Note: the PDK is modified. The flow below ran on ASAP7 with modified .lib files, in which the cells' delays, pin capacitances and power were randomly rescaled. The results are therefore not those of the original ASAP7. The other PDK files (.lef, .gds, wire RC) are unchanged.

<file path="config.mk">
export PLATFORM = asap7
export DESIGN_NAME = pc_ctrl
export DESIGN_NICKNAME = d
export VERILOG_FILES = /design/src/rtl/pc_ctrl_pkg.sv /design/src/rtl/pc_ret_stack.sv /design/src/rtl/pc_ctrl.sv
export SDC_FILE = /design/constraint.sdc
export NUM_CORES = 1
export LEC_CHECK = 0
export BC_NLDM_LIB_FILES = /design/modified/asap7sc7p5t_AO_RVT_FF_nldm_211120.lib /design/modified/asap7sc7p5t_INVBUF_RVT_FF_nldm_220122.lib /design/modified/asap7sc7p5t_OA_RVT_FF_nldm_211120.lib /design/modified/asap7sc7p5t_SIMPLE_RVT_FF_nldm_211120.lib /design/modified/asap7sc7p5t_SEQ_RVT_FF_nldm_220123.lib
export BUFFER_PORTS_ARGS = -buffer_cell BUFx4_ASAP7_75t_R
export CORE_ASPECT_RATIO = 0.9
export CORE_MARGIN = 0.5
export CORE_UTILIZATION = 45
export CORNER = BC
export CTS_CLUSTER_SIZE = 16
export DETAILED_ROUTE_END_ITERATION = 10
export PLACE_DENSITY = 0.73
export SLEW_MARGIN = 40
export SYNTH_ARGS = -nofsm -noshare
export SYNTH_HDL_FRONTEND = slang
export SYNTH_SLANG_ARGS = --single-unit
</file>
<file path="constraint.sdc">
# times in ps, capacitances in fF
create_clock -name clk_i -period 420 [get_ports clk_i]
set_clock_uncertainty 20 [all_clocks]
set_input_delay 21 -clock clk_i [delete_from_list [all_inputs] [get_ports clk_i]]
set_output_delay 21 -clock clk_i [all_outputs]
set_load 0.5 [all_outputs]
</file>
<file path="src/rtl/pc_ctrl_pkg.sv">
// Shared types for the PIC24 program-sequencing unit.
package pc_ctrl_pkg;

  typedef enum logic [2:0] {
    OP_NOP   = 3'd0,
    OP_INC   = 3'd1,
    OP_BRA   = 3'd2,
    OP_LOADL = 3'd3,
    OP_GOTOH = 3'd4,
    OP_CALLH = 3'd5,
    OP_RET   = 3'd6,
    OP_RSVD  = 3'd7
  } pc_op_e;

  typedef enum logic [0:0] {
    ST_IDLE     = 1'b0,
    ST_LOW_HELD = 1'b1
  } pc_state_e;

endpackage

</file>
<file path="src/rtl/pc_ret_stack.sv">
// Hardware return-address LIFO; pushes when full and pops when empty are ignored.
module pc_ret_stack #(
  parameter int ADDR_W      = 24,
  parameter int STACK_DEPTH = 8,
  parameter int DEPTH_W     = $clog2(STACK_DEPTH + 1)
) (
  input  logic              clk,
  input  logic              rst,
  input  logic              push,
  input  logic              pop,
  input  logic [ADDR_W-1:0] wdata,
  output logic [ADDR_W-1:0] top,
  output logic [DEPTH_W-1:0] depth,
  output logic              full,
  output logic              empty
);

  localparam int PTR_W = $clog2(STACK_DEPTH);
  localparam logic [DEPTH_W-1:0] DEPTH_MAX = DEPTH_W'(STACK_DEPTH);
  localparam logic [DEPTH_W-1:0] DEPTH_ONE = {{(DEPTH_W-1){1'b0}}, 1'b1};

  logic [ADDR_W-1:0]  mem_r [STACK_DEPTH];
  logic [DEPTH_W-1:0] depth_r;
  logic [DEPTH_W-1:0] depth_m1_s;
  logic [PTR_W-1:0]   wr_ptr_s;
  logic [PTR_W-1:0]   top_ptr_s;
  logic               push_ok_s;
  logic               pop_ok_s;

  assign full       = (depth_r == DEPTH_MAX);
  assign empty      = (depth_r == {DEPTH_W{1'b0}});
  assign push_ok_s  = push & ~full;
  assign pop_ok_s   = pop & ~empty;
  assign depth_m1_s = depth_r - DEPTH_ONE;
  assign top_ptr_s  = depth_m1_s[PTR_W-1:0];
  // A simultaneous push and pop overwrites the current top in place.
  assign wr_ptr_s   = pop_ok_s ? top_ptr_s : depth_r[PTR_W-1:0];
  assign top        = mem_r[top_ptr_s];
  assign depth      = depth_r;

  // Occupancy counter.
  always_ff @(posedge clk or posedge rst) begin
    if (rst) begin
      depth_r <= {DEPTH_W{1'b0}};
    end else begin
      case ({push_ok_s, pop_ok_s})
        2'b10:   depth_r <= depth_r + DEPTH_ONE;
        2'b01:   depth_r <= depth_m1_s;
        default: depth_r <= depth_r;
      endcase
    end
  end

  // Entry storage; contents are don't-care after reset.
  always_ff @(posedge clk) begin
    if (push_ok_s || (push && pop_ok_s)) begin
      mem_r[wr_ptr_s] <= wdata;
    end
  end

endmodule

</file>
<file path="src/rtl/pc_ctrl.sv">
// Program counter with increment, relative branch, two-beat absolute GOTO/CALL and RETURN stack.
module pc_ctrl
  import pc_ctrl_pkg::*;
#(
  parameter int ADDR_W      = 24,
  parameter int DATA_W      = 16,
  parameter int STACK_DEPTH = 8,
  parameter logic [ADDR_W-1:0] RESET_VEC = {ADDR_W{1'b0}}
) (
  input  logic                             clk_i,
  input  logic                             rst_i,
  input  logic                             stall_i,
  input  pc_op_e                           op_i,
  input  logic [DATA_W-1:0]                databus_i,
  input  logic [DATA_W-1:0]                offset_i,
  output logic [ADDR_W-1:0]                pc_addr_o,
  output logic [$clog2(STACK_DEPTH+1)-1:0] stack_depth_o,
  output logic                             pending_o,
  output logic                             stack_ovf_o,
  output logic                             stack_unf_o
);

  localparam int EXT_W   = ADDR_W - DATA_W;
  localparam int DEPTH_W = $clog2(STACK_DEPTH + 1);
  localparam logic [ADDR_W-1:0] PC_STEP  = {{(ADDR_W-2){1'b0}}, 2'b10};
  localparam logic [ADDR_W-1:0] PC_RESET = {RESET_VEC[ADDR_W-1:1], 1'b0};

  pc_state_e         state_r, state_nx_s;
  logic [ADDR_W-1:0] pc_r, pc_nx_s;
  logic [DATA_W-1:0] stage_r, stage_nx_s;
  logic              pending_r;
  logic              ovf_r, ovf_nx_s;
  logic              unf_r, unf_nx_s;
  logic              push_s, pop_s;
  logic [ADDR_W-1:0] pc_plus2_s, bra_tgt_s, abs_tgt_s, off_ext_s;
  logic [ADDR_W-1:0] stk_top_s;
  logic [DEPTH_W-1:0] stk_depth_s;
  logic              stk_full_s, stk_empty_s;

  assign pc_plus2_s = pc_r + PC_STEP;
  assign off_ext_s  = {{EXT_W{offset_i[DATA_W-1]}}, offset_i};
  assign bra_tgt_s  = pc_plus2_s + {off_ext_s[ADDR_W-2:0], 1'b0};
  assign abs_tgt_s  = {databus_i[EXT_W-1:0], stage_r};

  pc_ret_stack #(
    .ADDR_W      (ADDR_W),
    .STACK_DEPTH (STACK_DEPTH),
    .DEPTH_W     (DEPTH_W)
  ) u_stack (
    .clk   (clk_i),
    .rst   (rst_i),
    .push  (push_s),
    .pop   (pop_s),
    .wdata (pc_plus2_s),
    .top   (stk_top_s),
    .depth (stk_depth_s),
    .full  (stk_full_s),
    .empty (stk_empty_s)
  );

  // Sequencing state register.
  always_ff @(posedge clk_i or posedge rst_i) begin
    if (rst_i) begin
      state_r <= ST_IDLE;
    end else begin
      state_r <= state_nx_s;
    end
  end

  // Next-state, next-PC and stack control.
  always_comb begin
    state_nx_s = state_r;
    pc_nx_s    = pc_r;
    stage_nx_s = stage_r;
    ovf_nx_s   = ovf_r;
    unf_nx_s   = unf_r;
    push_s     = 1'b0;
    pop_s      = 1'b0;
    if (!stall_i) begin
      // Every op except LOADL leaves LOW_HELD and discards the staged word.
      state_nx_s = ST_IDLE;
      stage_nx_s = {DATA_W{1'b0}};
      case (op_i)
        OP_INC: pc_nx_s = pc_plus2_s;
        OP_BRA: pc_nx_s = bra_tgt_s;
        OP_LOADL: begin
          stage_nx_s = {databus_i[DATA_W-1:1], 1'b0};
          state_nx_s = ST_LOW_HELD;
        end
        OP_GOTOH: begin
          if (state_r == ST_LOW_HELD) begin
            pc_nx_s = abs_tgt_s;
          end else begin
            pc_nx_s = pc_r;
          end
        end
        OP_CALLH: begin
          if (state_r == ST_LOW_HELD) begin
            pc_nx_s  = abs_tgt_s;
            push_s   = 1'b1;
            ovf_nx_s = ovf_r | stk_full_s;
          end else begin
            pc_nx_s = pc_r;
          end
        end
        OP_RET: begin
          if (stk_empty_s) begin
            pc_nx_s  = PC_RESET;
            unf_nx_s = 1'b1;
          end else begin
            pc_nx_s = stk_top_s;
            pop_s   = 1'b1;
          end
        end
        default: pc_nx_s = pc_r;
      endcase
    end else begin
      state_nx_s = state_r;
    end
  end

  // PC, staged low word, pending indicator and sticky stack flags.
  always_ff @(posedge clk_i or posedge rst_i) begin
    if (rst_i) begin
      pc_r      <= PC_RESET;
      stage_r   <= {DATA_W{1'b0}};
      pending_r <= 1'b0;
      ovf_r     <= 1'b0;
      unf_r     <= 1'b0;
    end else begin
      pc_r      <= {pc_nx_s[ADDR_W-1:1], 1'b0};
      stage_r   <= stage_nx_s;
      pending_r <= (state_nx_s == ST_LOW_HELD);
      ovf_r     <= ovf_nx_s;
      unf_r     <= unf_nx_s;
    end
  end

  assign pc_addr_o     = pc_r;
  assign stack_depth_o = stk_depth_s;
  assign pending_o     = pending_r;
  assign stack_ovf_o   = ovf_r;
  assign stack_unf_o   = unf_r;

endmodule

</file>
<file path="asap7_excerpts/config.mk">
# Excerpt of asap7/config.mk
# The design's config.mk overrides what is set with ?=.
export DONT_USE_CELLS          = *x1p*_ASAP7* *xp*_ASAP7*
export DONT_USE_CELLS          += SDF* ICG*
export IO_PLACER_H             ?= M4
export IO_PLACER_V             ?= M5
export MIN_ROUTING_LAYER       ?= M2
export MIN_CLK_ROUTING_LAYER   ?= M4
export MAX_ROUTING_LAYER       ?= M7
</file>
<file path="asap7_excerpts/tech.lef">
# Excerpt of asap7/lef/asap7_tech_1x_201209.lef
LAYER M2
  TYPE ROUTING ;
  DIRECTION HORIZONTAL ;
  WIDTH 0.018 ;
  PITCH 0.045 0.036 ;
END M2
LAYER M3
  TYPE ROUTING ;
  DIRECTION VERTICAL ;
  PITCH 0.036 ;
  WIDTH 0.018 ;
END M3
LAYER M4
  TYPE ROUTING ;
  DIRECTION HORIZONTAL ;
  PITCH 0.048 ;
  WIDTH 0.024 ;
END M4
LAYER M5
  TYPE ROUTING ;
  DIRECTION VERTICAL ;
  PITCH 0.048 ;
  WIDTH 0.024 ;
END M5
LAYER M6
  TYPE ROUTING ;
  DIRECTION HORIZONTAL ;
  PITCH 0.064 ;
  WIDTH 0.032 ;
END M6
LAYER M7
  TYPE ROUTING ;
  DIRECTION VERTICAL ;
  PITCH 0.064 ;
  WIDTH 0.032 ;
  TYPE ROUTING ;
  DIRECTION VERTICAL ;
END M7
# Excerpt of asap7/lef/asap7sc7p5t_28_R_1x_220121a.lef
SITE asap7sc7p5t
  CLASS CORE ;
  SIZE 0.054 BY 0.270 ;
END asap7sc7p5t
</file>
<file path="asap7_excerpts/setRC.tcl">
# Excerpt of asap7/setRC.tcl
# Resistance in kohm and capacitance in fF, per um of wire. Final timing uses extracted values instead.
set_layer_rc -layer M2 -resistance 4.62311E-02 -capacitance 1.84542E-01
set_layer_rc -layer M3 -resistance 3.63251E-02 -capacitance 1.53955E-01
set_layer_rc -layer M4 -resistance 2.03083E-02 -capacitance 1.89434E-01
set_layer_rc -layer M5 -resistance 1.93005E-02 -capacitance 1.71593E-01
set_layer_rc -layer M6 -resistance 1.18619E-02 -capacitance 1.76146E-01
set_layer_rc -layer M7 -resistance 1.25311E-02 -capacitance 1.47030E-01
set_wire_rc -signal -resistance 3.23151E-02 -capacitance 1.73323E-01
set_wire_rc -clock -resistance 5.13971E-02 -capacitance 1.44549E-01
</file>
<file path="asap7_excerpts/modified/cells.lib">
/* modified .lib: these are not the original PDK's values */
/* An excerpt, not the whole library; the values are the modified ones that the flow read. It holds,
   for a selection of cell families, the type with the most total area after synthesis of run 1.
   Some cells of the worst setup path after synthesis of run 1 are included. Some of that path's
   arcs have their delay table, with only the index points near the path's slews and loads. Where
   several tables fit an arc's edges, the slowest sets its delay; tables that set no delay on this
   path are left out. The other tables are samples, cut to their first index points. Units and
   nominal conditions, the same in each file, are given once. Other cells, attributes and tables are
   omitted. */
/* /design/modified/asap7sc7p5t_AO_RVT_FF_nldm_211120.lib (modified) */
library (asap7sc7p5t_AO_RVT_FF_nldm_211120) {
  delay_model : table_lookup;
  capacitive_load_unit (1,ff);
  leakage_power_unit : "1pW";
  time_unit : "1ps";
  voltage_unit : "1V";
  nom_voltage : 0.77;
  lu_table_template (delay_template_7x7_x1) {
    variable_1 : input_net_transition;
    variable_2 : total_output_net_capacitance;
  }
  cell (AO21x1_ASAP7_75t_R) {
    area : 0.08748;
    leakage_power () {
      value : 41.8277;
    }
    pin (Y) {
      direction : output;
      function : "(A1 * A2) + (B)";
    }
    pin (A1) {
      direction : input;
      capacitance : 0.483606;
    }
    pin (A2) {
      direction : input;
      capacitance : 0.494655;
    }
    pin (B) {
      direction : input;
      capacitance : 0.494881;
    }
  }
  cell (AO221x1_ASAP7_75t_R) {
    area : 0.1458;
    pin (Y) {
      direction : output;
      function : "(A1 * A2) + (B1 * B2) + (C)";
      timing () {
        related_pin : "B2";
        timing_sense : positive_unate;
        timing_type : combinational;
        when : "(A1 * !A2 * B1 * !C)";
        cell_rise (delay_template_7x7_x1) {
          index_1 ("20, 40");
          index_2 ("0.72, 1.44, 2.88");
          values ( \
            "16.5019, 18.6979, 22.5174", \
            "18.7363, 21.0061, 24.8701" \
          );
        }
      }
    }
    pin (A1) {
      direction : input;
      capacitance : 0.40903;
    }
    pin (A2) {
      direction : input;
      capacitance : 0.382365;
    }
    pin (B1) {
      direction : input;
      capacitance : 0.444939;
    }
    pin (B2) {
      direction : input;
      capacitance : 0.419317;
    }
    pin (C) {
      direction : input;
      capacitance : 0.416841;
    }
  }
}
/* /design/modified/asap7sc7p5t_INVBUF_RVT_FF_nldm_220122.lib (modified) */
library (asap7sc7p5t_INVBUF_RVT_FF_nldm_211120) {
  lu_table_template (delay_template_7x7_x1) {
    variable_1 : input_net_transition;
    variable_2 : total_output_net_capacitance;
  }
  cell (BUFx2_ASAP7_75t_R) {
    area : 0.0729;
    leakage_power () {
      value : 62.6246;
    }
    pin (Y) {
      direction : output;
      function : "A";
      timing () {
        related_pin : "A";
        timing_sense : positive_unate;
        timing_type : combinational;
        cell_rise (delay_template_7x7_x1) {
          index_1 ("5, 10, 20, 40");
          index_2 ("1.44, 2.88, 5.76, 11.52");
          values ( \
            "11.5497, 13.6312, 17.3222, 24.3062", \
            "12.9375, 15.0137, 18.7069, 25.6897", \
            "15.3969, 17.4602, 21.1441, 28.1258", \
            "18.7359, 20.8656, 24.5616, 31.61" \
          );
        }
      }
    }
    pin (A) {
      direction : input;
      capacitance : 0.444322;
    }
  }
  cell (INVx1_ASAP7_75t_R) {
    area : 0.04374;
    leakage_power () {
      value : 14.025;
    }
    pin (Y) {
      direction : output;
      function : "!A";
      timing () {
        related_pin : "A";
        timing_sense : negative_unate;
        timing_type : combinational;
        cell_fall (delay_template_7x7_x1) {
          index_1 ("20, 40, 80");
          index_2 ("2.88, 5.76, 11.52");
          values ( \
            "17.3743, 25.7115, 41.6668", \
            "22.6201, 32.9724, 49.4973", \
            "29.0654, 43.1085, 64.1723" \
          );
        }
      }
    }
    pin (A) {
      direction : input;
      capacitance : 0.60167;
    }
  }
}
/* /design/modified/asap7sc7p5t_OA_RVT_FF_nldm_211120.lib (modified) */
library (asap7sc7p5t_OA_RVT_FF_nldm_211120) {
  lu_table_template (delay_template_7x7_x1) {
    variable_1 : input_net_transition;
    variable_2 : total_output_net_capacitance;
  }
  power_lut_template (power_template_7x7_x1) {
    variable_1 : input_transition_time;
    variable_2 : total_output_net_capacitance;
  }
  cell (OA21x2_ASAP7_75t_R) {
    area : 0.10206;
    leakage_power () {
      value : 60.3804;
    }
    pin (Y) {
      direction : output;
      function : "(A1 * B) + (A2 * B)";
      internal_power () {
        related_pin : "B";
        when : "(!A1 * A2)";
        rise_power (power_template_7x7_x1) {
          index_1 ("5, 10");
          index_2 ("1.44, 2.88, 5.76");
          values ( \
            "0.203412, 0.212825, 0.223315", \
            "0.197885, 0.206673, 0.217721" \
          );
        }
      }
    }
    pin (A1) {
      direction : input;
      capacitance : 0.537971;
    }
    pin (A2) {
      direction : input;
      capacitance : 0.564186;
    }
    pin (B) {
      direction : input;
      capacitance : 0.553599;
    }
  }
  cell (OAI21x1_ASAP7_75t_R) {
    area : 0.11664;
    pin (Y) {
      direction : output;
      function : "(!A1 * !A2) + (!B)";
      timing () {
        related_pin : "A1";
        timing_sense : negative_unate;
        timing_type : combinational;
        cell_rise (delay_template_7x7_x1) {
          index_1 ("20, 40");
          index_2 ("1.44, 2.88");
          values ( \
            "11.5988, 14.9047", \
            "15.0166, 19.2597" \
          );
        }
      }
    }
    pin (A1) {
      direction : input;
      capacitance : 1.07811;
    }
    pin (A2) {
      direction : input;
      capacitance : 0.93866;
    }
    pin (B) {
      direction : input;
      capacitance : 1.19963;
    }
  }
}
/* /design/modified/asap7sc7p5t_SIMPLE_RVT_FF_nldm_211120.lib (modified) */
library (asap7sc7p5t_SIMPLE_RVT_FF_nldm_250407) {
  lu_table_template (delay_template_7x7) {
    variable_1 : input_net_transition;
    variable_2 : total_output_net_capacitance;
  }
  power_lut_template (power_template_7x7) {
    variable_1 : input_transition_time;
    variable_2 : total_output_net_capacitance;
  }
  cell (AND2x2_ASAP7_75t_R) {
    area : 0.08748;
    cell_leakage_power : 51.1781;
    leakage_power () {
      value : 51.1781;
    }
    pin (Y) {
      direction : output;
      function : "(A * B)";
      timing () {
        related_pin : "B";
        timing_sense : positive_unate;
        timing_type : combinational;
        cell_rise (delay_template_7x7) {
          index_1 ("20, 40, 80");
          index_2 ("1.44, 2.88, 5.76");
          values ( \
            "21.4751, 24.3492, 29.354", \
            "25.53, 28.4622, 33.5251", \
            "30.805, 33.7909, 38.892" \
          );
        }
      }
    }
    pin (A) {
      direction : input;
      capacitance : 0.599459;
    }
    pin (B) {
      direction : input;
      capacitance : 0.611632;
    }
  }
  cell (FAx1_ASAP7_75t_R) {
    area : 0.20412;
    cell_leakage_power : 93.0752;
    leakage_power () {
      value : 93.0752;
    }
    pin (CON) {
      direction : output;
      function : "(!A * !B) + (!A * !CI) + (!B * !CI)";
      timing () {
        related_pin : "B";
        timing_sense : negative_unate;
        timing_type : combinational;
        when : "(!A * CI)";
        cell_rise (delay_template_7x7) {
          index_1 ("20, 40");
          index_2 ("2.88, 5.76");
          values ( \
            "27.6721, 41.059", \
            "33.2921, 46.7262" \
          );
        }
      }
    }
    pin (SN) {
      direction : output;
      function : "(A * B * !CI) + (A * !B * CI) + (!A * B * CI) + (!A * !B * !CI)";
    }
    pin (A) {
      direction : input;
      capacitance : 1.69592;
    }
    pin (B) {
      direction : input;
      capacitance : 1.86084;
    }
    pin (CI) {
      direction : input;
      capacitance : 1.37057;
    }
  }
  cell (NAND2x1_ASAP7_75t_R) {
    area : 0.08748;
    cell_leakage_power : 33.5905;
    leakage_power () {
      value : 33.5905;
    }
    pin (Y) {
      direction : output;
      function : "(!A) + (!B)";
      timing () {
        related_pin : "A";
        timing_sense : negative_unate;
        timing_type : combinational;
        cell_rise (delay_template_7x7) {
          index_1 ("5, 10");
          index_2 ("0.72, 1.44, 2.88");
          values ( \
            "6.35905, 8.0009, 11.1924", \
            "7.70306, 9.35472, 12.568" \
          );
        }
      }
      internal_power () {
        related_pin : "B";
        rise_power (power_template_7x7) {
          index_1 ("5, 10");
          index_2 ("0.72, 1.44, 2.88");
          values ( \
            "0.202014, 0.220866, 0.238116", \
            "0.184248, 0.200605, 0.21963" \
          );
        }
      }
    }
    pin (A) {
      direction : input;
      capacitance : 1.1653;
    }
    pin (B) {
      direction : input;
      capacitance : 1.16699;
    }
  }
  cell (NOR2x1_ASAP7_75t_R) {
    area : 0.08748;
    cell_leakage_power : 36.2396;
    leakage_power () {
      value : 36.2396;
    }
    pin (Y) {
      direction : output;
      function : "(!A * !B)";
      timing () {
        related_pin : "B";
        timing_sense : negative_unate;
        timing_type : combinational;
        cell_fall (delay_template_7x7) {
          index_1 ("20, 40");
          index_2 ("0.72, 1.44, 2.88");
          values ( \
            "11.8939, 15.4258, 21.0739", \
            "15.0069, 19.5978, 27.01" \
          );
        }
      }
    }
    pin (A) {
      direction : input;
      capacitance : 1.14391;
    }
    pin (B) {
      direction : input;
      capacitance : 1.1594;
    }
  }
  cell (OR3x1_ASAP7_75t_R) {
    area : 0.08748;
    cell_leakage_power : 27.6665;
    leakage_power () {
      value : 27.6665;
    }
    pin (Y) {
      direction : output;
      function : "(A) + (B) + (C)";
      timing () {
        related_pin : "A";
        timing_sense : positive_unate;
        timing_type : combinational;
        cell_rise (delay_template_7x7) {
          index_1 ("5, 10");
          index_2 ("0.72, 1.44");
          values ( \
            "12.3821, 14.962", \
            "14.1263, 16.7095" \
          );
        }
      }
    }
    pin (A) {
      direction : input;
      capacitance : 0.712528;
    }
    pin (B) {
      direction : input;
      capacitance : 0.668374;
    }
    pin (C) {
      direction : input;
      capacitance : 0.704432;
    }
  }
  cell (TIEHIx1_ASAP7_75t_R) {
    area : 0.04374;
    cell_leakage_power : 0.605392;
    leakage_power () {
      value : 0.605392;
    }
    pin (H) {
      direction : output;
      function : "1";
    }
  }
  cell (XNOR2x2_ASAP7_75t_R) {
    area : 0.16038;
    cell_leakage_power : 84.9008;
    leakage_power () {
      value : 84.9008;
    }
    pin (Y) {
      direction : output;
      function : "(A * B) + (!A * !B)";
    }
    pin (A) {
      direction : input;
      capacitance : 1.158;
    }
    pin (B) {
      direction : input;
      capacitance : 1.08534;
    }
  }
  cell (XOR2x2_ASAP7_75t_R) {
    area : 0.16038;
    pin (Y) {
      direction : output;
      function : "(A * !B) + (!A * B)";
      timing () {
        related_pin : "A";
        timing_sense : non_unate;
        timing_type : combinational;
        cell_rise (delay_template_7x7) {
          index_1 ("5, 10, 20, 40");
          index_2 ("2.88, 5.76, 11.52");
          values ( \
            "33.666, 39.4344, 49.8181", \
            "35.5947, 41.3619, 51.7463", \
            "38.9424, 44.7132, 55.1003", \
            "43.8613, 49.6173, 59.9922" \
          );
        }
      }
    }
    pin (A) {
      direction : input;
      capacitance : 1.06553;
    }
    pin (B) {
      direction : input;
      capacitance : 1.15746;
    }
  }
}
/* /design/modified/asap7sc7p5t_SEQ_RVT_FF_nldm_220123.lib (modified) */
library (asap7sc7p5t_SEQ_RVT_FF_nldm_220123) {
  lu_table_template (delay_template_7x7) {
    variable_1 : input_net_transition;
    variable_2 : total_output_net_capacitance;
  }
  power_lut_template (passive_power_template_7x1) {
    variable_1 : input_transition_time;
  }
  cell (DFFASRHQNx1_ASAP7_75t_R) {
    area : 0.37908;
    pin (QN) {
      direction : output;
      function : "IQN";
      timing () {
        related_pin : "CLK";
        timing_sense : non_unate;
        timing_type : rising_edge;
        cell_rise (delay_template_7x7) {
          index_1 ("5, 10");
          index_2 ("0.72, 1.44");
          values ( \
            "44.3327, 48.571", \
            "46.1508, 50.4012" \
          );
        }
      }
    }
    pin (CLK) {
      direction : input;
      capacitance : 0.52831;
    }
    pin (D) {
      direction : input;
      capacitance : 0.6546;
    }
    pin (RESETN) {
      direction : input;
      capacitance : 0.843054;
    }
    pin (SETN) {
      direction : input;
      capacitance : 1.22268;
    }
    ff (IQN,IQNN) {
      clear : "!SETN";
      clocked_on : "CLK";
      next_state : "!D";
      preset : "!RESETN";
    }
  }
  cell (DFFHQNx1_ASAP7_75t_R) {
    area : 0.2916;
    leakage_power () {
      value : 76.856;
    }
    pin (QN) {
      direction : output;
      function : "IQN";
    }
    pin (CLK) {
      direction : input;
      capacitance : 0.54811;
      internal_power () {
        when : "(!D * !QN)";
        fall_power (passive_power_template_7x1) {
          index_1 ("5, 10");
          values ( \
            "0.627747, 0.62268" \
          );
        }
      }
    }
    pin (D) {
      direction : input;
      capacitance : 0.652417;
    }
    ff (IQN,IQNN) {
      clocked_on : "CLK";
      next_state : "!D";
    }
  }
}
</file>
Results with the modified .lib:
-- Word-level counts from Yosys, hierarchy flattened
Memories as Yosys holds them, arrays and structs flattened.
Cells that the tools add are included.
- memories: 1
- latch bits: 0
- output and inout port bits: 31
- input port bits: 38
- word-level logic and storage cells: 51
- memory bits (read-only): 0
- memory bits (writable): 192
- register bits after elaboration: 46
- memories (name ; words ; bits a word ; read ports ; clocked after Yosys merged registers in ; write ports ; RTL line ; RTL):
    u_stack.mem_r ; 8 ; 24 ; 1 ; 0 ; 1 ; pc_ret_stack.sv:22 ; logic [ADDR_W-1:0] mem_r [STACK_DEPTH];
- shifts and indexed selects: 0
- equal/unequal tests: 10
- multiply operators: 0
- muxes and demuxes: 15
- bitwise logic cells: 6
- reduce and logical (&&, ||, !) cells: 9
- divide/modulo/power cells: 0
- order comparisons: 0
- $add $sub $neg: 4
- operators with widths (kind ; count):
    $pmux W24 S4 ; 1
    $mux W24 ; 2
    $add A24 B2 Y24 const B ; 1
    $add A24 B24 Y24 ; 1
    $mux W16 ; 1
    $eq A3 B3 Y1 const B ; 3
    $mux W1 ; 9
    $reduce_and A3 Y1 ; 3
    $pmux W4 S2 ; 1
    $eq A3 B2 Y1 const B ; 2
    $add A4 B1 Y4 const B ; 1
    $eq A4 B4 Y1 const B ; 1
    $logic_not A4 Y1 ; 1
    $reduce_bool A4 Y1 ; 1
    $sub A4 B1 Y4 const B ; 1
    $eq A3 B1 Y1 const B ; 1
    $mux W3 ; 1
    $not A1 Y1 ; 3
    $and A1 B1 Y1 ; 2
    $eq A2 B1 Y1 const B ; 1
    $eq A2 B2 Y1 const B ; 1
    $ne A2 B1 Y1 const B ; 1
    $reduce_bool A2 Y1 ; 1
    $reduce_or A2 Y1 ; 1
    3 further kinds ; 3

-- Longest topological paths before layout
Gate-level depths: netlist of run 1.
- word-level depth: 9
- depth in mapped cells: 14

-- Modules after synthesis
A second synthesis of run 1 with hierarchy kept.
- cells, all modules: 1675
- area, all modules: 217.388 um^2
- by module, submodules not included (module ; times used ; cells each ; area an instance (um^2) ; seq. area each (um^2)):
    pc_ret_stack ; 1 ; 1132 ; 150.130 ; 57.504
    pc_ctrl ; 1 ; 543 ; 67.258 ; 15.542

-- Worst setup path after synthesis of run 1
OpenSTA, ideal clock, no wires.
- path kind: register to register
- from: register pc_r[1] (netlist: pc_addr_o[1])
- to: register pc_r[21] (netlist: pc_addr_o[21])
- path buffers: 2
- setup slack: 37.2 ps
- data arrival time: 345.4 ps
- period minus slack after synthesis: 382.8 ps
- required time: 382.6 ps
- stages on the path, launching flop included: 15
- cell sequence: DFFASRHQNx1 -> BUFx2 -> XOR2x2 -> INVx1 -> FAx1 -> AND2x2 -> AO21x1 -> AND3x1 -> AND4x1 -> NOR2x1 -> OAI21x1 -> AO32x1 -> AO221x1 -> OA211x2 -> BUFx2
- longest elaborated chain between the ends: 3
- ends and longest elaborated chain (item ; RTL line ; RTL):
    start: declaration ; pc_ctrl.sv:29 ; logic [ADDR_W-1:0] pc_r, pc_nx_s;
    start signal: assignment ; pc_ctrl.sv:131 ; pc_r <= {pc_nx_s[ADDR_W-1:1], 1'b0};
    $add A24 B2 Y24 (*) ; pc_ctrl.sv:40 ; assign pc_plus2_s = pc_r + PC_STEP;
    $add A24 B24 Y24 ; pc_ctrl.sv:42 ; assign bra_tgt_s = pc_plus2_s + {off_ext_s[ADDR_W-2:0], 1'b0};
    $pmux W24 S4 (*) ; pc_ctrl.sv:83 ; case (op_i)
Every way passes the cells marked *; elsewhere a longest branch is shown, timed or not.
A chain may end at the register's enable or synchronous reset.

-- Worst setup path in the final report of run 1
- from: register pc_r[1] (netlist: pc_addr_o[1])
- to: register pc_r[20] (netlist: pc_addr_o[20])
Same word-level chain as after synthesis.

-- Use of the excerpt's cells after synthesis of run 1
- instances and area (library cell ; count ; area of all instances (um^2)):
    DFFHQNx1 ; 184 ; 53.654
    DFFASRHQNx1 ; 45 ; 17.059
    OA21x2 ; 158 ; 16.125
    NAND2x1 ; 167 ; 14.609
    AO21x1 ; 162 ; 14.172
    BUFx2 ; 119 ; 8.675
    AND2x2 ; 87 ; 7.611
    NOR2x1 ; 81 ; 7.086
    XNOR2x2 ; 39 ; 6.255
    AO221x1 ; 28 ; 4.082
    INVx1 ; 90 ; 3.937
    OR3x1 ; 37 ; 3.237
    OAI21x1 ; 21 ; 2.449
    XOR2x2 ; 10 ; 1.604
    FAx1 ; 2 ; 0.408
    TIEHIx1 ; 1 ; 0.044
    other types (31) ; 274 ; 36.217
    all cells ; 1505 ; 197.224

-- Slew, load and delay along the worst setup path after synthesis of run 1
OpenSTA, ideal clock, no wires.
- path kind: register to register
- launch clock arrival: 0.0 ps
- arc by arc (library cell ; arc ; edge in and out ; input transition (ps) ; fanout ; load capacitance (fF) ; arc delay (ps)):
    DFFASRHQNx1 ; CLK to QN ; rise to rise ; 0.0 ; 1 ; 0.44 ; 40.9
    BUFx2 ; A to Y ; rise to rise ; 13.8 ; 8 ; 5.79 ; 19.7
    XOR2x2 ; A to Y ; rise to rise ; 18.1 ; 9 ; 4.94 ; 42.4
    INVx1 ; A to Y ; rise to fall ; 24.7 ; 2 ; 2.99 ; 18.9
    FAx1 ; B to CON ; fall to rise ; 24.0 ; 4 ; 3.61 ; 32.2
    AND2x2 ; B to Y ; rise to rise ; 51.1 ; 2 ; 0.98 ; 26.1
    AO21x1 ; A2 to Y ; rise to rise ; 9.6 ; 1 ; 0.68 ; 11.5
    AND3x1 ; C to Y ; rise to rise ; 6.5 ; 2 ; 1.25 ; 22.1
    AND4x1 ; B to Y ; rise to rise ; 14.0 ; 2 ; 2.10 ; 31.2
    NOR2x1 ; B to Y ; rise to fall ; 21.3 ; 3 ; 2.67 ; 20.6
    OAI21x1 ; A1 to Y ; fall to rise ; 24.6 ; 3 ; 2.08 ; 13.9
    AO32x1 ; A1 to Y ; rise to rise ; 17.8 ; 4 ; 3.45 ; 24.3
    AO221x1 ; B2 to Y ; rise to rise ; 21.5 ; 1 ; 0.38 ; 15.6
    OA211x2 ; B to Y ; rise to rise ; 6.8 ; 1 ; 0.44 ; 15.2
    BUFx2 ; A to Y ; rise to rise ; 6.0 ; 1 ; 0.65 ; 10.7
- data arrival time: 345.4 ps
- required time: 382.6 ps
- setup slack: 37.2 ps

Results with the modified .lib:
==> metrics, run 1 <==
outcome finished with violations; failing checks hold timing; Slew @ Worst Pin between 150 and 200 ps; All-Layer GR Usage 11.7%; Main synth FF type DFFHQNx1; M2 WL 1830 um; Worst-path clk slew 10 ps; M4 Wirelength 602 um; CP max FO 14; setup violators final 0; Pwr Density 14500 mW/mm^2; max_slew headroom 47.7%; initial core utilization 45.5%; DR vias between 10000 and 15000; internal reg-to-reg setup slack roughly 10 ps; post-synth top area share 27.2%; crit path DAT 428 ps; Setup crit end pc_addr_o[20]; Yosys top cell by area DFFHQNx1; clk buf depth 3; MaxCap Viol Count 0; Final TNS setup 0 ps; DRT iter0 DRCs between 400 and 500; most numerous cell in the Yosys netlist DFFHQNx1; Layout area overhead 10.6%; Critical Path Start pc_addr_o[1]; CTS tree done; RR Endpoint pc_addr_o[20]; hold_ws -4.02 ps; share of cells above drive strength 1 39.3%; Final HPWL DP 3270 um; Yosys Warn Count 1; Non-Filler Instances 1798; vias in the first global route 13000; r2r worst-path depth 11; critical path class flip-flop to flip-flop; worst setup margin just under 10 ps; startpoint types flip-flop; ANT cells 0; first-pass GRT wire length about 7200 um; post-synthesis cell count 1505; drt total wl 4730 um; LEAKAGE 76.9 nW; Die Span X 23.1 um; Pre-antenna DRT Iters 4; Port Buffers between 60 and 70; Final Critical Period between 400 and 500 ps; clock sinks ~230; worst skew pair latency 57 ps; Routed Antenna Nets 0; drt wl/cell 2.63 um; Avg Cell Area, Syn 0.131 sq um; # DRC 0; # nets final 1686; #FFs+latches synth 229; Async S/R FF share, synth 19.7%; Fillers 2111; Crit. End Element flip-flop; crit share post-route 97.7%; Slew Limit Fails 0; CTS Root Cell BUFx8; Fin. Hold Viols 5; register area share after synthesis 35.9%; required time of the critical path 438 ps; grt ovf 0; Max Fclk 2440 MHz; RSZ-0062 raised after global routing false; die area 481 sq um; Die H about 21 um; Rows 73; core area around 430 sq um; worst flop-to-flop path startpoint pc_addr_o[1]; M3 wire length 2220 um; Total Power between 0.003 and 0.004 W; top cells by area, synth DFFHQNx1 (27%), DFFASRHQNx1 (8.6%), OA21x2 (8.2%); Netlist Area Pre-Place between 150 and 200 sq um; CTS HTree Levels 1; largest net degree at the start of global routing 47; I/O pin cnt around 70; Placed Cells incl. Taps 1683; VDD IR-drop max 7.56 mV; Vias/cell approximately 8.3; min-delay worst type input port to async pin; Synth top cells by count DFFHQNx1 (184), NAND2x1 (167), AO21x1 (162), OA21x2 (158), BUFx2 (119); TritonCTS Buffers 18; setup slack after placement 15.5 ps; GP Congestion 0.597; Synth cell types 47
## layout by cell type, fill, tap and decap left out, drive strengths merged, types with 28 or more instances in the layout
| master | netlist | layout |
|---|---|---|
| AO21 | 162 | 162 |
| AND3 | 35 | 35 |
| NAND2 | 167 | 167 |
| NOR2 | 81 | 81 |
| BUF | 128 | 229 |
| OA222 | 31 | 31 |
| OA21 | 158 | 158 |
| DFFHQN | 184 | 184 |
| INV | 90 | 91 |
| DFFASRHQN | 45 | 45 |
| AO221 | 28 | 28 |
| AND2 | 88 | 88 |
| TIEHI | 1 | 45 |
| XNOR2 | 44 | 44 |
| OA211 | 38 | 38 |
| OR3 | 37 | 37 |
## power by group
group	total, W	switching (W)	internal (W)
logic	0.00169	0.000969	0.000725
registers	0.000935	0.0000916	0.000843
clock network	0.000541	0.000307	0.000234
## worst min-delay path by stage
stage | start | to | slack, ps | cells after the start
after detailed placement | databus_i[12] | stage_r[12] | 16 | 2
final | rst_i | pc_addr_o[21] | -4 | 6
after global routing | rst_i | pc_addr_o[21] | 0.02 | 6
after CTS | databus_i[7] | stage_r[7] | 0.04 | 6
after global placement | databus_i[12] | stage_r[12] | 16 | 2
after floorplan | databus_i[1] | stage_r[1] | -0.1 | 1
## final cells by class
cell class              count  area, sq um  area share [%]
clock buffers              24         6.02            2.76
clock inverters             2        0.423           0.194
flip-flops and latches    229         70.7            32.4
multi-input cells        1056          113            51.8
repair buffers            205         17.9            8.21
well taps                 146         4.26            1.95
tie cells                  46         2.01           0.922
inverters                  90         3.94            1.80
## routing by layer
layer / up-vias / part of all wire [%] / GRT usage (%)
M7: - / 0 / 0
M6: 0 / 0 / 0
M4: 100 / 13 / 2.32
M3: 1107 / 47 / 22.8
M2: 8240 / 39 / 30.9
M1: 5490 / - / -
M5: 2 / 1.6 / 1.09
## cells by family (layout without fill, tap and decap cells)
logic type	after synthesis	count (layout)	share of synthesized area, %
compound gates	532	532	30.8
xor+xnor	54	54	4.43
flops	229	229	35.9
simple gates	466	466	21.6
fa+ha+maj	4	4	0.340
other cells	2	46	0.0444
buf+inv	218	321	6.90
## critical path, cell delays in order (launching register included)
cell         delay (ps)
DFFASRHQNx1          55
BUFx3                23
OR4x2                50
OR2x2                40
OR3x1                37
XNOR2x2              45
AND2x2               28
AO33x2               26
AO221x1              20
XNOR2x1              21
AOI21x1               7
BUFx2                12
## sequential cells by signal (all words and copies together), names as in the netlist
signal and cells:
pc_addr_o 23, u_stack.depth 4, stack_unf_o 1, stage_r 15, stack_ovf_o 1, pending_o 1, u_stack.mem_r 184
## stage by stage
step | area, sq um | util [%]
floorplan | 199 | -
global placement | 205 | 47.4
detailed placement | 205 | 47.4
CTS | 218 | 50.4
global route | 218 | 50.4
finish | 218 | 50.4
## timing repair
action	CTS	global route
hold buffers	89	0
endpoints found under the setup margin	0	2
resized for setup	0	1
setup buffers	0	0
hold endpoints to repair	80	0
Note: power is estimated with default switching activity, not from simulation.
==> run 2, diff against run 1 <==
--- a/config.mk
+++ b/config.mk
@@ -5,9 +5,10 @@
 export SDC_FILE = /design/constraint.sdc
 export NUM_CORES = 1
 export LEC_CHECK = 0
+export ABC_AREA = 1
 export BC_NLDM_LIB_FILES = /design/modified/asap7sc7p5t_AO_RVT_FF_nldm_211120.lib /design/modified/asap7sc7p5t_INVBUF_RVT_FF_nldm_220122.lib /design/modified/asap7sc7p5t_OA_RVT_FF_nldm_211120.lib /design/modified/asap7sc7p5t_SIMPLE_RVT_FF_nldm_211120.lib /design/modified/asap7sc7p5t_SEQ_RVT_FF_nldm_220123.lib
 export BUFFER_PORTS_ARGS = -buffer_cell BUFx4_ASAP7_75t_R
-export CORE_ASPECT_RATIO = 0.9
+export CORE_ASPECT_RATIO = 1.5
 export CORE_MARGIN = 0.5
 export CORE_UTILIZATION = 45
 export CORNER = BC
Results with the modified .lib:
==> metrics, run 2 <==
min-delay src op_i[2]; Layout area overhead 13.5%; critical path class flip-flop to flip-flop; worst flop-to-flop path startpoint pc_addr_o[2]; Die Span X 17.9 um (-22%); initial core utilization 45.8% (+0.26 points); post-synthesis cell count 1547 (+2.8%); Slew Limit Fails 0 (unchanged); VDD IR-drop max 4.55 mV (-40%); max reg flops 184 (unchanged); Async S/R FF share, synth 19.7% (unchanged); Synth cell types 46 (-2.1%); Top reg by flops u_stack.mem_r; Slew @ Worst Pin 123 ps (-44.7 ps); ANT cells 0 (unchanged); most numerous cell in the Yosys netlist AO21x1; #FFs+latches synth 229 (unchanged); commonest non-fill, non-tap cell in the layout AO21x1; required time of the critical path 438 ps (about the same); share of cells above drive strength 1 24.4% (-15 points); Yosys Warn Count 1 (unchanged); largest net degree at the start of global routing 45 (-4.3%); PostCTS Resize Cnt 0 (unchanged); max_slew headroom 61.6% (+14 points); # nets final 1791 (+6.2%); CTS Root Cell BUFx8; most frequent cells in the layout AO21x1 (244), INVx1 (202), DFFHQNx1 (184); Pre-antenna DRT Iters 4 (unchanged); min-delay worst type input port to flip-flop; final core utilization 52.0% (+1.6 points); setup violators final 0 (unchanged); vias in the first global route 13500 (+3.7%); Worst-path clk slew 10 ps (about the same); Vias/cell 7.57 (-8.9%); Final Critical Period 400 ps (-9.74 ps); clock sinks 229 (unchanged); Rows 93 (+27%); GP Congestion 0.577 (-3.4%); Routed Antenna Nets 0 (unchanged); RSZ-0062 raised after global routing false; Main synth FF type DFFHQNx1; r2r worst-path depth 20 (+9); crit share post-route 95.3% (-2.3 points); Bufs and invs on worst path 7 (+5); DRT iter0 DRCs 364 (-14%); register area share after synthesis 36.5% (+0.65 points); MaxCap Viol Count 0 (unchanged); outcome finished clean; die area 474 sq um (-1.5%); Crit. End Element flip-flop; grt ovf 0 (unchanged); TritonCTS Buffers 18 (unchanged); Netlist Area Pre-Place 194 sq um (-1.8%); clk buf depth 3 (unchanged); first-pass GRT wire length 7370 um (+2.2%); # DRC 0 (unchanged); I/O pin cnt 69 (unchanged); CP top delay family simple AND/OR/NAND/NOR gates; Avg Cell Area, Syn 0.125 sq um (-4.4%); cell repeated most along the worst path AOI21x1; CP Cell Sequence NOR2x2 > NAND3x2 > INVx6 > NAND3x1 > INVx1 > NAND2x1 > NAND2x2 > NAND2x1 > NAND2x1 > AOI21x1 > AOI21x1 > BUFx2 > INVx1 > AOI21x1 > BUFx2 > AOI21x1 > OAI21x1 > BUFx2 > AOI21x1 > BUFx2; internal reg-to-reg setup slack 20 ps (+10 ps); drt total wl 4850 um (+2.5%); Die H 26.4 um (+27%); Final HPWL DP 3360 um (+2.9%); LEAKAGE 73.6 nW (-4.4%); startpoint types flip-flop; CTS HTree Levels 1 (unchanged); end of the worst hold path stack_unf_o; Max Fclk 2500 MHz (+2.4%); Synth top cells by count AO21x1 (244), INVx1 (203), DFFHQNx1 (184), NAND2x1 (130), NOR2x1 (126); core area 423 sq um (-2.3%); crit path DAT 419 ps (-9 ps); All-Layer GR Usage 12.3% (+0.62 points); Port Buffers 67 (unchanged); drt wl/cell 2.49 um (-5.1%); top cells by area, synth DFFHQNx1 (28%), AO21x1 (11%), DFFASRHQNx1 (8.8%); DR vias 14700 (-1.5%); CTS tree done; CP max FO 10 (-4); RR Endpoint pc_addr_o[18]; Slowest cell on crit path DFFASRHQNx1; post-synth top area share 27.7% (+0.49 points); Hold Path Stages 4; Pwr Density 15900 mW/mm^2 (+9.5%); worst skew pair latency 56 ps (-2 ps); Largest stage delay, worst path 73 ps (+17 ps); Final TNS setup 0 ps (unchanged); Fin. Hold Viols 0 (-5); Yosys top cell by area DFFHQNx1
## run 2: final cells by class
| type | count | area, sq um |
|---|---|---|
| Clock buffer | 25 | 6.09 |
| Tap cell | 186 | 5.42 |
| Fill cell | 2059 | 203 |
| Timing Repair Buffer | 237 | 20.3 |
| Multi-Input combinational cell | 990 | 104 |
| Clock inverter | 1 | 0.408 |
| Inverter | 229 | 10.7 |
| Tie cell | 46 | 2.01 |
| Sequential cell | 229 | 70.7 |
## run 2: cell families after synthesis
group | share of synthesized area (%)
AOI/OAI and AO/OA | 33.6
xor gates and xnor gates | 0.760
adders and majority gates | 0.414
buffers and inverters | 9.63
DFF | 36.5
other | 0.0452
and+or+nand+nor | 19.1
## run 2: power breakdown
part           internal [W]  switching [W]
sequential         0.000900       0.000127
clock              0.000236       0.000305
combinational      0.000703        0.00123
## run 2: worst max path at each step
stage / start / endpoint / cells after the start
final: pc_addr_o[2] / pc_addr_o[18] / 20
after global routing: pc_addr_o[2] / pc_addr_o[18] / 20
after CTS: pc_addr_o[2] / pc_addr_o[18] / 20
after detailed placement: u_stack.depth[2] / u_stack.mem_r[1][2] / 9
after floorplan: pc_addr_o[7] / pc_addr_o[23] / 12
after global placement: u_stack.depth[2] / u_stack.mem_r[1][2] / 9
## run 2: per-layer routing
layer	track usage, %	vias to the layer above	wire, um
M1	-	5534	-
M2	25.2	8103	1550
M3	29.1	952	2680
M4	1.85	122	457
M5	3.03	0	166
M6	0	0	0
M7	0	-	0
## run 2: worst register-to-register path, stage delays in order, from the launching register on
cell	delay (ps)
DFFASRHQNx1	73
NOR2x2	34
NAND3x2	24
INVx6	18
NAND3x1	25
INVx1	13
NAND2x1	16
NAND2x2	18
NAND2x1	13
NAND2x1	16
AOI21x1	17
AOI21x1	7
BUFx2	13
INVx1	8
AOI21x1	6
BUFx2	14
AOI21x1	9
OAI21x1	7
BUFx2	12
AOI21x1	6
BUFx2	12
## run 2: timing repair
action | CTS | global route
hold endpoints to repair | 71 | 0
setup buffers | 0 | 0
hold buffers | 136 | 0
endpoints found under the setup margin | 0 | 0
## run 2: through the flow
step	hold WS, ps	worst slack (ps)	cells	total power (W)	instance area (sq um)
floorplan	-0.631	90.3	1591	0.00259	196
global placement	14.7	45.9	1779	0.00291	203
detailed placement	12.0	39.1	1781	0.00292	203
CTS	0.0484	26.4	1943	0.00348	220
global route	0.535	10.3	1943	0.00361	220
finish	1.82	19.6	1943	0.00350	220
==> run 3, diff against run 2 <==
--- a/config.mk
+++ b/config.mk
@@ -14,8 +14,10 @@
 export CORNER = BC
 export CTS_CLUSTER_SIZE = 16
 export DETAILED_ROUTE_END_ITERATION = 10
-export PLACE_DENSITY = 0.73
+export PLACE_DENSITY = 0.72
 export SLEW_MARGIN = 40
 export SYNTH_ARGS = -nofsm -noshare
 export SYNTH_HDL_FRONTEND = slang
+export SYNTH_HIERARCHICAL = 1
+export SYNTH_MINIMUM_KEEP_SIZE = 0
 export SYNTH_SLANG_ARGS = --single-unit
Results with the modified .lib:
==> metrics, run 3 <==
outcome finished clean; final core utilization 50.8% (-1.2 points); clock sinks 229 (unchanged); initial core utilization 45.5% (-0.26 points); I/O pin cnt 69 (unchanged); required time of the critical path 440 ps (+2 ps); core area 488 sq um (+15%); worst skew pair latency 57 ps (+2 ps); Critical Path Start pc_addr_o[1]; first-pass GRT wire length 8360 um (+13%); internal reg-to-reg setup slack 24 ps (+4 ps); Setup crit end pc_addr_o[17]; Yosys Warn Count 33 (+32); die area 541 sq um (+14%); critical path class flip-flop to flip-flop; GRT M3 Usage 30.4% (+1.3 points); PostCTS Resize Cnt 0 (unchanged); drt wl/cell 2.51 um (+0.71%); Pre-antenna DRT Iters 4 (unchanged); Fillers 2438 (+18%); M4 Use GR 1.23% (-0.62 points); largest net degree at the start of global routing 57 (+27%); Rows 100 (+7.5%); startpoint types flip-flop; min-delay worst type input port to flip-flop; Fin. Hold Viols 0 (unchanged); CTS Root Cell BUFx8; DP Area 232 sq um (+14%); CTS HTree Levels 1 (unchanged); setup violators final 0 (unchanged); Worst-path clk slew 14 ps (+4 ps); Die Span X 19.2 um (+6.7%); Slowest cell on crit path DFFASRHQNx1; Avg Cell Area, Syn 0.123 sq um (-1.9%); GP Congestion 0.598 (+3.7%); Slew @ Worst Pin 144 ps (+21.5 ps); Largest stage delay, worst path 79 ps (+6 ps); clk buf depth 3 (unchanged); DR vias 16500 (+12%); # DRC 0 (unchanged); cell repeated most along the worst path NAND2x1; RSZ-0062 raised after global routing false; worst flop-to-flop path startpoint pc_addr_o[1]; GRT Max-Usage Layer M3; vias in the first global route 15300 (+13%); Top reg by flops u_stack/mem_r; CP max FO 7 (-3); Port Buffers 67 (unchanged); Crit. End Element flip-flop; setup repair bufs after CTS 0 (unchanged); commonest non-fill, non-tap cell in the layout OAI21x1; drt total wl 5540 um (+14%); Final TNS setup 0 ps (unchanged); Slew Limit Fails 0 (unchanged); DRT iter0 DRCs 233 (-36%); CP Cell Sequence NOR2x2 > NAND2x2 > NOR2x2 > NAND3x1 > NAND2x1 > NAND2x1 > NAND2x2 > INVx3 > NAND2x1 > INVx2 > NAND2x1 > INVx1 > AOI21x1 > AOI21x1 > OAI21x1 > AOI21x1 > BUFx2; design area 248 sq um (+13%); grt ovf 0 (unchanged); crit share post-route 94.4% (-0.97 points); Vias/cell 7.50 (-0.98%); Die H 28.2 um (+6.9%); Layout area overhead 11.6%; CTS tree done; Routed Antenna Nets 0 (unchanged); TritonCTS Buffers 18 (unchanged); # nets final 2041 (+14%); most frequent cells in the layout OAI21x1 (436), INVx1 (338), DFFHQNx1 (184); ANT cells 0 (unchanged); share of cells above drive strength 1 21.0% (-3.4 points); Netlist Area Pre-Place 222 sq um (+15%); post-synthesis cell count 1810 (+17%); CTS hold repair buffers 126 (-7.4%); max_slew headroom 54.9% (-6.7 points); crit path DAT 416 ps (-2 ps); RR Endpoint pc_addr_o[17]; Final HPWL DP 3970 um (+18%); LEAKAGE 78.9 nW (+7.2%); max reg flops 184 (unchanged); Pwr Density 12300 mW/mm^2 (-23%); Final Critical Period 396 ps (-4.09 ps); VDD IR-drop max 4.94 mV (+8.5%); MaxCap Viol Count 0 (unchanged); grt M2 use 24.0% (-1.2 points); r2r worst-path depth 17 (-15%); Max Fclk 2520 MHz (+1.0%); All-Layer GR Usage 12.3% (about the same)
==> run 3: metrics by stage <==
stage	std cells	hold WS [ps]	worst slack, ps	total power, W
2_1_floorplan	1853	-3.58	40.1	0.00223
3_3_place_gp	2052	14.7	42.8	0.00248
3_5_place_dp	2052	14.8	44.4	0.00249
4_1_cts	2203	0.553	29.3	0.00305
5_1_grt	2206	0.317	9.90	0.00314
6_report	2206	2.31	23.7	0.00305
==> run 3: worst min path at each step <==
stage	startpoint	to	slack (ps)	depth (start not counted)
after floorplan	rst_i	u_stack/depth[0]	-4	1
after CTS	offset_i[13]	pc_addr_o[14]	0.6	7
after detailed placement	databus_i[10]	stage_r[10]	15	2
after global placement	databus_i[12]	stage_r[12]	15	2
final	offset_i[10]	pc_addr_o[11]	2	7
after global routing	databus_i[5]	stage_r[5]	0.3	6
==> run 3: area by class of cell <==
type	count	area, sq um	share of cell area (%)
tie	46	2.01	0.811
tap	200	5.83	2.35
clock buffer	23	5.74	2.31
sequential	229	70.7	28.5
timing repair buffer	239	20.5	8.27
inverter	375	17.3	6.96
clock inverter	2	0.758	0.305
multi-input combinational	1092	125	50.5
==> run 3: per-layer routing <==
metal / part of all wire (%) / routed length [um] / vias to the layer above
M5: 3.7 / 204 / 0
M3: 57 / 3190 / 866
M6: 0 / 0 / 0
M7: 0 / 0 / -
M2: 32 / 1750 / 9302
M1: - / - / 6263
M4: 7.3 / 403 / 107
==> run 3: worst max-delay path: cells and delay by family, from the launching register on <==
family,cells,cell delay [ps]
and+or+nand+nor,9,188
DFF,1,79
buffers and inverters,4,48
AOI/OAI and AO/OA,4,34
==> run 3: report_power, final <==
part / internal [W] / switching (W)
clock: 0.000227 / 0.000313
sequential: 0.000807 / 0.0000637
combinational: 0.000479 / 0.00117
